--- src/rtl/uart_tx_if.sv ---
// Byte-level handshake between a UART transmitter and its client.
// The master supplies the byte and request; the slave reports status.
interface uart_tx_if;
   logic [7:0] tx_data;
   logic       tx_start;
   logic       tx_ready;
   logic       tx_busy;
   logic       tx_done;

   modport master (
      output tx_data, tx_start,
      input  tx_ready, tx_busy, tx_done
   );

   modport slave (
      input  tx_data, tx_start,
      output tx_ready, tx_busy, tx_done
   );
endinterface

--- src/rtl/uart_tx.sv ---
// UART transmitter: start, 8 data bits LSB first, optional parity, one stop bit.
// The bit-period divider restarts on every accept, so the start bit is never short.
module uart_tx #(
   parameter int CLK_FREQ   = 50000000,
   parameter int BAUD_RATE  = 1000000,
   parameter int PARITY_EN  = 0,
   parameter int PARITY_ODD = 0
) (
   input  logic      clk,
   input  logic      reset,
   uart_tx_if.slave  bus,
   output logic      tx
);
   localparam int DIVISOR = CLK_FREQ / BAUD_RATE;
   localparam int DIV_W   = (DIVISOR > 1) ? $clog2(DIVISOR) : 1;
   localparam logic [DIV_W-1:0] DIV_LAST = DIV_W'(DIVISOR - 1);

   typedef enum logic [2:0] {IDLE, START, DATA, PARITY, STOP} state_t;

   state_t           state;
   logic [DIV_W-1:0] div;
   logic [2:0]       bit_cnt;
   logic [7:0]       shift;
   logic             par_bit;
   logic             ready;
   logic             done;
   logic             wrap;

   assign wrap         = (div == DIV_LAST);
   assign bus.tx_ready = ready;
   assign bus.tx_busy  = ~ready;
   assign bus.tx_done  = done;

   always_ff @(posedge clk or posedge reset) begin
      if (reset) begin
         state   <= IDLE;
         div     <= '0;
         bit_cnt <= '0;
         shift   <= '0;
         par_bit <= 1'b0;
         ready   <= 1'b1;
         done    <= 1'b0;
         tx      <= 1'b1;
      end else begin
         done <= 1'b0;
         if (state == IDLE) begin
            div <= '0;
            tx  <= 1'b1;
            if (bus.tx_start) begin
               shift   <= bus.tx_data;
               // Parity is fixed at accept, since the shift register is consumed in flight.
               par_bit <= (^bus.tx_data) ^ (PARITY_ODD != 0);
               bit_cnt <= '0;
               tx      <= 1'b0;
               ready   <= 1'b0;
               state   <= START;
            end
         end else begin
            div <= wrap ? '0 : div + DIV_W'(1);
            if (wrap) begin
               case (state)
                  START: begin
                     tx    <= shift[0];
                     state <= DATA;
                  end
                  DATA: begin
                     if (bit_cnt == 3'd7) begin
                        if (PARITY_EN != 0) begin
                           tx    <= par_bit;
                           state <= PARITY;
                        end else begin
                           tx    <= 1'b1;
                           state <= STOP;
                        end
                     end else begin
                        tx      <= shift[1];
                        shift   <= shift >> 1;
                        bit_cnt <= bit_cnt + 3'd1;
                     end
                  end
                  PARITY: begin
                     tx    <= 1'b1;
                     state <= STOP;
                  end
                  STOP: begin
                     state <= IDLE;
                     ready <= 1'b1;
                     done  <= 1'b1;
                  end
                  default: begin
                     tx    <= 1'b1;
                     ready <= 1'b1;
                     state <= IDLE;
                  end
               endcase
            end
         end
      end
   end
endmodule
--- src/flat_wrapper.sv ---
// flat-port wrapper written by rule: the top's interface ports become plain ports
module uart_tx_flat 
#(
   parameter int CLK_FREQ   = 50000000,
   parameter int BAUD_RATE  = 1000000,
   parameter int PARITY_EN  = 0,
   parameter int PARITY_ODD = 0
)
  (clk, reset, tx, bus_tx_data, bus_tx_start, bus_tx_ready, bus_tx_busy, bus_tx_done);
  uart_tx_if bus_i ();
  input  logic clk;
  input  logic reset;
  output logic tx;
  input wire logic [$bits(bus_i.tx_data)-1:0] bus_tx_data;
  input wire logic [$bits(bus_i.tx_start)-1:0] bus_tx_start;
  output wire logic [$bits(bus_i.tx_ready)-1:0] bus_tx_ready;
  output wire logic [$bits(bus_i.tx_busy)-1:0] bus_tx_busy;
  output wire logic [$bits(bus_i.tx_done)-1:0] bus_tx_done;
  assign bus_i.tx_data = bus_tx_data;
  assign bus_i.tx_start = bus_tx_start;
  assign bus_tx_ready = bus_i.tx_ready;
  assign bus_tx_busy = bus_i.tx_busy;
  assign bus_tx_done = bus_i.tx_done;
  uart_tx #(.CLK_FREQ(CLK_FREQ), .BAUD_RATE(BAUD_RATE), .PARITY_EN(PARITY_EN), .PARITY_ODD(PARITY_ODD)) u_core (.clk(clk), .reset(reset), .bus(bus_i), .tx(tx));
endmodule
--- config.mk ---
export PLATFORM = asap7
export DESIGN_NAME = uart_tx_flat
export DESIGN_NICKNAME = d
export VERILOG_FILES = /design/src/rtl/uart_tx_if.sv /design/src/rtl/uart_tx.sv /design/src/flat_wrapper.sv
export SDC_FILE = /design/constraint.sdc
export NUM_CORES = 1
export LEC_CHECK = 0
export BUFFER_PORTS_ARGS = -buffer_cell BUFx3_ASAP7_75t_R
export CAP_MARGIN = 40
export CORE_ASPECT_RATIO = 1.4
export CORE_MARGIN = 1.5
export CORE_UTILIZATION = 58
export CORNER = BC
export CTS_CLUSTER_DIAMETER = 25
export DETAILED_ROUTE_END_ITERATION = 12
export MAX_ROUTING_LAYER = M5
export PLACE_DENSITY_LB_ADDON = 0.12
export SYNTH_ARGS = -nofsm -noshare
export SYNTH_HDL_FRONTEND = slang
export SYNTH_SLANG_ARGS = --single-unit
--- constraint.sdc ---
# times in ps, capacitances in fF
create_clock -name clk -period 390 [get_ports clk]
set_clock_uncertainty 20 [all_clocks]
set_input_delay 19.5 -clock clk [delete_from_list [all_inputs] [get_ports clk]]
set_output_delay 19.5 -clock clk [all_outputs]
set_load 0.5 [all_outputs]
==> impl_summary.txt, run 1 <==
----------------------------------------------------
[Synth]
  Fraction of synthesized cell area taken by the top area cell type ... 47.0%
  Cells after Synth ... 124
  Number of synthesized register bits ... 23
  XOR/XNOR share of the synthesized area ... 1.73%
  Top cells by area in the synthesized netlist ... DFFASRHQNx1_ASAP7_75t_R (47%), AO21x1_ASAP7_75t_R (5.7%), OA211x2_ASAP7_75t_R (5.7%)
  YS warnings ... 1
  Average instance area after synthesis ... 0.149 um2
  Leading cell type by number of instances after synthesis ... DFFASRHQNx1_ASAP7_75t_R
  Post-synthesis compound-gate area fraction ... 19.5%
  Top cells by count, synth ... DFFASRHQNx1_ASAP7_75t_R (23), AO21x1_ASAP7_75t_R (12), INVx1_ASAP7_75t_R (12)
  Top_reg_cell synth ... DFFASRHQNx1_ASAP7_75t_R
  Main combinational cell family by area after synthesis ... simple AND/OR/NAND/NOR gates
  Leading area contributor after synthesis ... DFFASRHQNx1_ASAP7_75t_R
  Fraction of the yosys area taken by sequential cells ... 47.0%
  Synthesized-area fraction occupied by adder cells ... 0%
  Synthesized cell area ... 18.5 um2
  Count of distinct cell types in the synthesized netlist ... 29
  Fraction of registers with async set/reset ... 100%
  Simple-gate share of the synthesized area ... 23.4%

[Min path]
  Worst hold-check path type ... in2async

[Clocking]
  PostCTS Resize Cnt ... 0
  TritonCTS buffer count ... 3
  Buffer depth of the longest clock path ... 2
  CTS Root Cell ... BUFx2_ASAP7_75t_R
  Insertion delay of the later-clocked pin in the worst-skew pair ... 36 ps
  TritonCTS sink count ... 23
  Clock tree from TritonCTS ... built
  CTS clock-pin slew for the worst setup and hold paths ... 29 ps
  Maximum level of the CTS H-tree ... 1

[Routing]
  Number of routed nets with antenna violations ... 0
  DRC violations left ... 0
  Wire length reported by the detailed router ... 323 um
  Router iterations before antenna repair ... 3
  Detailed-route via count ... 1293
  M3 wire length ... 181 um
  Routed wire per std cell ... 1.44 um
  DR WL M4 ... 26 um
  WL M2 ... 103 um
  Routed via count divided by cell count ... 5.77
  Iteration-0 DRC Markers ... 49

[Floorplan]
  Number of ports placed on the die boundary ... 15
  Floorplan row count ... 24
  Die boundary height ... 9.69 um
  Die Outline Area ... 75.3 um2
  Die width ... 7.78 um
  Core Box Area ... 30.8 um2
  Initial Util ... 60.2%

[Job]
  Max-cap violations ... 0

[STA]
  Fin Hold WS ... 4.19 ps
  Total count of hold-check failures in the final report ... 0
  Final Setup Violations ... 0
  Fin Setup TNS ... 0 ps
  Worst max-slew margin expressed relative to the limit ... 54.5%
  Actual slew at the worst max-slew pin ... 146 ps
  Unrepaired setup endpoints after global routing ... no
  Final Slew Violations ... 0
  Time the final worst path needs with I/O delays and setup ... 233 ps
  Post-route fraction of the period consumed by the critical path ... 59.7%
  Highest clock rate ... 4.29 GHz

[Finish]
  Number of antenna repair diodes ... 0
  Share of cells above drive strength 1 ... 34.1%
  Area added between synthesis and finish ... 24.8%
  Net count, final ... 188

[GRT]
  Gr busiest metal ... M3
  Total congestion overflow after global routing ... 0
  M2 usage in global routing ... 10.5%
  Largest net degree at the start of global routing ... 24
  Wire length of the first global-routing pass ... 538 um
  Fraction of M4 tracks used by global routing ... 1.34%
  Via count of the first global-routing pass ... 1292
  GRT Resource Usage Total ... 7.24%
  Global routing usage on M3 ... 12.6%

[Place]
  Detail Placement HPWL ... 224 um
  IO buf count ... 14
  Routability cong. ... 0.542

[Critical path]
  Worst Path Max Fanout ... 23
  Cell-by-cell trace of the critical path ... NAND3x1 -> NOR2x1 -> AO21x1 -> AOI21x1
  WP data required ... 393 ps
  Critical Setup Path Class ... reg2reg
  Arrival time at the worst endpoint ... 236 ps
  Max stage delay cell, worst path ... NAND3x1_ASAP7_75t_R
  Nature of the critical path startpoint ... flop
  Crit path capture type ... flop
  Delay of the slowest critical-path stage ... 78 ps

[Pwr]
  Power density normalized to cell area ... 13500 mW/mm2
  Total leakage power ... 0.0110 uW
  Worst IR Drop VDD ... 5.69 mV

[Outcome]
  Run status ... finished, final reports clean

----------------------------------------------------
## metrics by stage
stage | cell area [um2] | total power, uW | std cells | utilization (%) | setup WS [ps]
floorplan | 19.5 | 242 | 146 | - | 194
global placement | 21.1 | 250 | 199 | 68.7 | 170
detailed placement | 21.1 | 253 | 199 | 68.7 | 166
CTS | 23.1 | 313 | 224 | 75.1 | 160
global route | 23.1 | 322 | 224 | 75.1 | 149
finish | 23.1 | 313 | 224 | 75.1 | 157
## what timing repair did
item / 4_1_cts / 5_1_grt
setup buffers: 0 / 0
hold buffers: 21 / 0
endpoints found under the hold margin: 33 / 0
## power by group
group	switching, uW	leakage [uW]	total, uW	internal [uW]
registers	30.2	0.00262	146	116
clock network	27.3	0.000359	55.2	27.9
logic	44.4	0.00803	111	66.9
## cells in the final DEF (no fill, tap or decap), drive strengths merged
| cell type | synthesis | final |
|---|---|---|
| INV | 12 | 12 |
| OR2 | 1 | 1 |
| OR4 | 2 | 2 |
| TIEHI | 1 | 23 |
| XOR2 | 2 | 2 |
| AND5 | 1 | 1 |
| OR5 | 1 | 1 |
| OAI22 | 1 | 1 |
| AOI21 | 8 | 8 |
| OA211 | 9 | 9 |
| DFFASRHQN | 23 | 23 |
| AND4 | 4 | 4 |
| NOR2 | 9 | 9 |
| OR3 | 6 | 6 |
| NOR3 | 2 | 2 |
| AND3 | 7 | 7 |
| BUF | 9 | 39 |
| AND2 | 5 | 5 |
| AOI221 | 1 | 1 |
| OAI21 | 2 | 2 |
| NAND2 | 5 | 5 |
| AO21 | 12 | 12 |
| NAND3 | 1 | 1 |
## routing by layer
| layer | up-vias | part of all wire, % |
|---|---|---|
| M1 | 509 | - |
| M7 | - | 0 |
| M2 | 702 | 32 |
| M5 | 0 | 4.0 |
| M3 | 71 | 56 |
| M6 | 0 | 0 |
| M4 | 11 | 8.0 |
## final timing paths
check | startpoint | to | slack, ps | depth (start not counted)
max reg2reg | u_core.state[1]$_DFFE_PP0P_ | u_core.shift[6]$_DFFE_PP0P_ | 157 | 4
min reg2reg | u_core.bit_cnt[2]$_DFFE_PP0P_ | u_core.bit_cnt[2]$_DFFE_PP0P_ | 21 | 1
min | reset | u_core.state[2]$_DFFE_PP0P_ | 4 | 3
max | u_core.state[1]$_DFFE_PP0P_ | u_core.shift[6]$_DFFE_PP0P_ | 157 | 4
min in group clk | bus_tx_start | u_core.bit_cnt[2]$_DFFE_PP0P_ | 6 | 5
max in group asynchronous | reset | u_core.tx$_DFFE_PP1P_ | 294 | 3
## critical path, delay by kind of cell (launching register included)
kind | cells | cell delay [ps]
AOI/OAI and AO/OA | 2 | 31
DFF | 1 | 67
and+or+nand+nor | 2 | 95
## sequential cells by signal, summed over array words and instances, names as in the netlist
signal / flops
u_core.bit_cnt: 3
u_core.tx: 1
u_core.shift: 8
u_core.bus.tx_ready: 1
u_core.div: 6
u_core.state: 3
u_core.bus.tx_done: 1
## cells by family after synthesis
group / Yosys count
xor gates and xnor gates: 2
DFF: 23
other: 1
and+or+nand+nor: 44
buffers and inverters: 21
AOI/OAI and AO/OA: 33
## layout make-up
type	instances	area [um2]
well taps	48	1.40
inverters	12	0.525
fillers	144	7.67
clock buffers	4	0.452
multi-input cells	79	8.27
flip-flops and latches	23	8.72
repair buffers	35	2.76
tie cells	23	1.01
(Power assumes the default switching activity.)
==> inputs of run 2 (changes only) <==
==> constraint.sdc (replaced) <==
# times in ps, capacitances in fF
create_clock -name clk -period 215 [get_ports clk]
set_clock_uncertainty 20 [all_clocks]
set_input_delay 10.75 -clock clk [delete_from_list [all_inputs] [get_ports clk]]
set_output_delay 10.75 -clock clk [all_outputs]
set_load 0.5 [all_outputs]
==> impl_summary.txt, run 2 (synthesized netlist as in run 1, its figures left out) <==
----------------------------------------------------
[STA]
  Fin Hold WS ... 1.12 ps (-3.07 ps)
  Fin Setup TNS ... 0 ps (unchanged)
  Highest clock rate ... 4.85 GHz (+13%)
  Unrepaired setup endpoints after global routing ... no
  Time the final worst path needs with I/O delays and setup ... 206 ps (-26.7 ps)
  Final Slew Violations ... 0 (unchanged)
  Total count of hold-check failures in the final report ... 0 (unchanged)
  Worst max-slew margin expressed relative to the limit ... 81.8% (+27 points)
  Post-route fraction of the period consumed by the critical path ... 96.0% (+36 points)
  Actual slew at the worst max-slew pin ... 58.2 ps (-87.3 ps)
  Final Setup Violations ... 0 (unchanged)

[Critical path]
  Critical Setup Path Class ... reg2reg
  Crit path capture type ... flop
  Critical Path Sink ... u_core.shift[2]$_DFFE_PP0P_
  Cell count of the worst reg-to-reg path ... 6 (+2)
  Start point of the critical path ... u_core.state[1]$_DFFE_PP0P_
  Flop2flop setup slack ... 9 ps (-148 ps)
  Worst reg2reg path endpoint ... u_core.shift[2]$_DFFE_PP0P_
  Arrival time at the worst endpoint ... 209 ps (-26 ps)
  WP data required ... 218 ps (-175 ps)
  Worst Path Max Fanout ... 23 (unchanged)
  Nature of the critical path startpoint ... flop
  Startpoint of the worst-slack reg-to-reg timing path ... u_core.state[1]$_DFFE_PP0P_

[Routing]
  Routed via count divided by cell count ... 5.76 (-0.24%)
  Iteration-0 DRC Markers ... 47 (-4.1%)
  DRC violations left ... 0 (unchanged)
  Detailed-route via count ... 1382 (+6.9%)
  Routed wire per std cell ... 1.39 um (-3.5%)
  Router iterations before antenna repair ... 4 (+1)
  Wire length reported by the detailed router ... 334 um (+3.4%)
  Number of routed nets with antenna violations ... 0 (unchanged)

[Finish]
  Area added between synthesis and finish ... 31.3%
  Fillers ... 161 (+12%)
  Net count, final ... 204 (+8.5%)
  Registers with the highest flip-flop counts ... u_core.shift x8, u_core.div x6
  Post-layout util ... 79.0% (+3.9 points)
  Most flops, register ... u_core.shift
  Number of antenna repair diodes ... 0 (unchanged)
  Share of cells above drive strength 1 ... 40.1% (+6.0 points)
  Most frequent cells in the layout ... BUFx2_ASAP7_75t_R (36), DFFASRHQNx1_ASAP7_75t_R (23), TIEHIx1_ASAP7_75t_R (23)
  Most common cell after layout, fill and taps aside ... BUFx2_ASAP7_75t_R
  Max FFs per register ... 8 (unchanged)

[Clocking]
  CTS Root Cell ... BUFx2_ASAP7_75t_R
  Insertion delay of the later-clocked pin in the worst-skew pair ... 35 ps (about the same)
  Clock tree from TritonCTS ... built
  Buffer depth of the longest clock path ... 2 (unchanged)
  TritonCTS buffer count ... 3 (unchanged)
  Maximum level of the CTS H-tree ... 1 (unchanged)
  CTS clock-pin slew for the worst setup and hold paths ... 28 ps (about the same)
  Number of buffers inserted to repair setup after CTS ... 0 (unchanged)
  TritonCTS sink count ... 23 (unchanged)

[Place]
  Detail Placement HPWL ... 228 um (+2.1%)
  Routability cong. ... 0.524 (-3.4%)
  IO buf count ... 14 (unchanged)

[GRT]
  GRT Resource Usage Total ... 7.47% (+0.23 points)
  Total congestion overflow after global routing ... 0 (unchanged)
  Largest net degree at the start of global routing ... 24 (unchanged)
  Via count of the first global-routing pass ... 1273 (-1.5%)
  Wire length of the first global-routing pass ... 550 um (+2.2%)

[Floorplan]
  Core Box Area ... 30.8 um2 (unchanged)
  Initial Util ... 60.2% (unchanged)
  Floorplan row count ... 24 (unchanged)
  Number of ports placed on the die boundary ... 15 (unchanged)
  Die boundary height ... 9.69 um (unchanged)
  Die width ... 7.78 um (unchanged)
  Die Outline Area ... 75.3 um2 (unchanged)

[Outcome]
  Run status ... finished, final reports clean

[Pwr]
  Power density normalized to cell area ... 22600 mW/mm2 (+67%)
  Worst IR Drop VDD ... 7.86 mV (+38%)
  Total leakage power ... 0.0123 uW (+12%)

[Min path]
  Worst hold-check path type ... in2reg

[Job]
  Max-cap violations ... 0 (unchanged)

----------------------------------------------------
## run 2: worst max-delay path, stage by stage, from the launching register on
cell                     delay (ps)
DFFASRHQNx1_ASAP7_75t_R          67
NAND3x1_ASAP7_75t_R              27
BUFx6f_ASAP7_75t_R               23
NOR2x1_ASAP7_75t_R               10
BUFx2_ASAP7_75t_R                14
AO21x1_ASAP7_75t_R               17
AOI21x1_ASAP7_75t_R               9
## run 2: how the worst min path moves through the flow
stage                               from                     endpoint  slack (ps)  cells past startpoint
after floorplan           bus_tx_data[7]  u_core.shift[7]$_DFFE_PP0P_          -9                      2
after global placement    bus_tx_data[7]  u_core.shift[7]$_DFFE_PP0P_           2                      3
after detailed placement  bus_tx_data[7]  u_core.shift[7]$_DFFE_PP0P_           3                      3
after CTS                   bus_tx_start        u_core.tx$_DFFE_PP1P_           1                      5
after global routing        bus_tx_start        u_core.tx$_DFFE_PP1P_         0.7                      5
final                       bus_tx_start        u_core.tx$_DFFE_PP1P_           1                      5
## run 2: metal layers
layer	GRT usage, %	vias up	routed length, um
M1	-	541	-
M7	-	-	0
M3	12.7	77	181
M6	-	0	0
M2	11.0	752	110
M5	2.49	0	13
M4	1.61	12	29
## run 2: power by group
group | switching, uW | internal, uW
Clock | 48.2 | 25.0
Sequential | 50.6 | 211
Combinational | 86.0 | 129
## run 2: repair_timing
| action | 4_1_cts | 5_1_grt |
|---|---|---|
| hold buffers | 32 | 0 |
| resized for setup | 0 | 1 |
| hold endpoints to repair | 35 | 0 |
| endpoints found under the setup margin | 0 | 1 |
## run 2: layout make-up
| class | instances | area, um2 | share of cell area, % |
|---|---|---|---|
| Sequential cell | 23 | 8.72 | 35.8 |
| Multi-Input combinational cell | 79 | 8.28 | 34.0 |
| Timing Repair Buffer | 51 | 4.11 | 16.9 |
| Tap cell | 48 | 1.40 | 5.75 |
| Tie cell | 23 | 1.01 | 4.13 |
| Inverter | 12 | 0.525 | 2.16 |
| Clock buffer | 4 | 0.292 | 1.20 |
## run 2: metrics by stage
step                      cell area, um2  setup WS (ps)  std cells  power, uW
after detailed placement            21.7           7.76        204        466
after floorplan                     19.5           19.4        146        438
final                               24.3           8.71        240        549
after global routing                24.3           4.71        240        566
after global placement              21.7           12.6        204        461
after CTS                           24.3           5.82        240        548
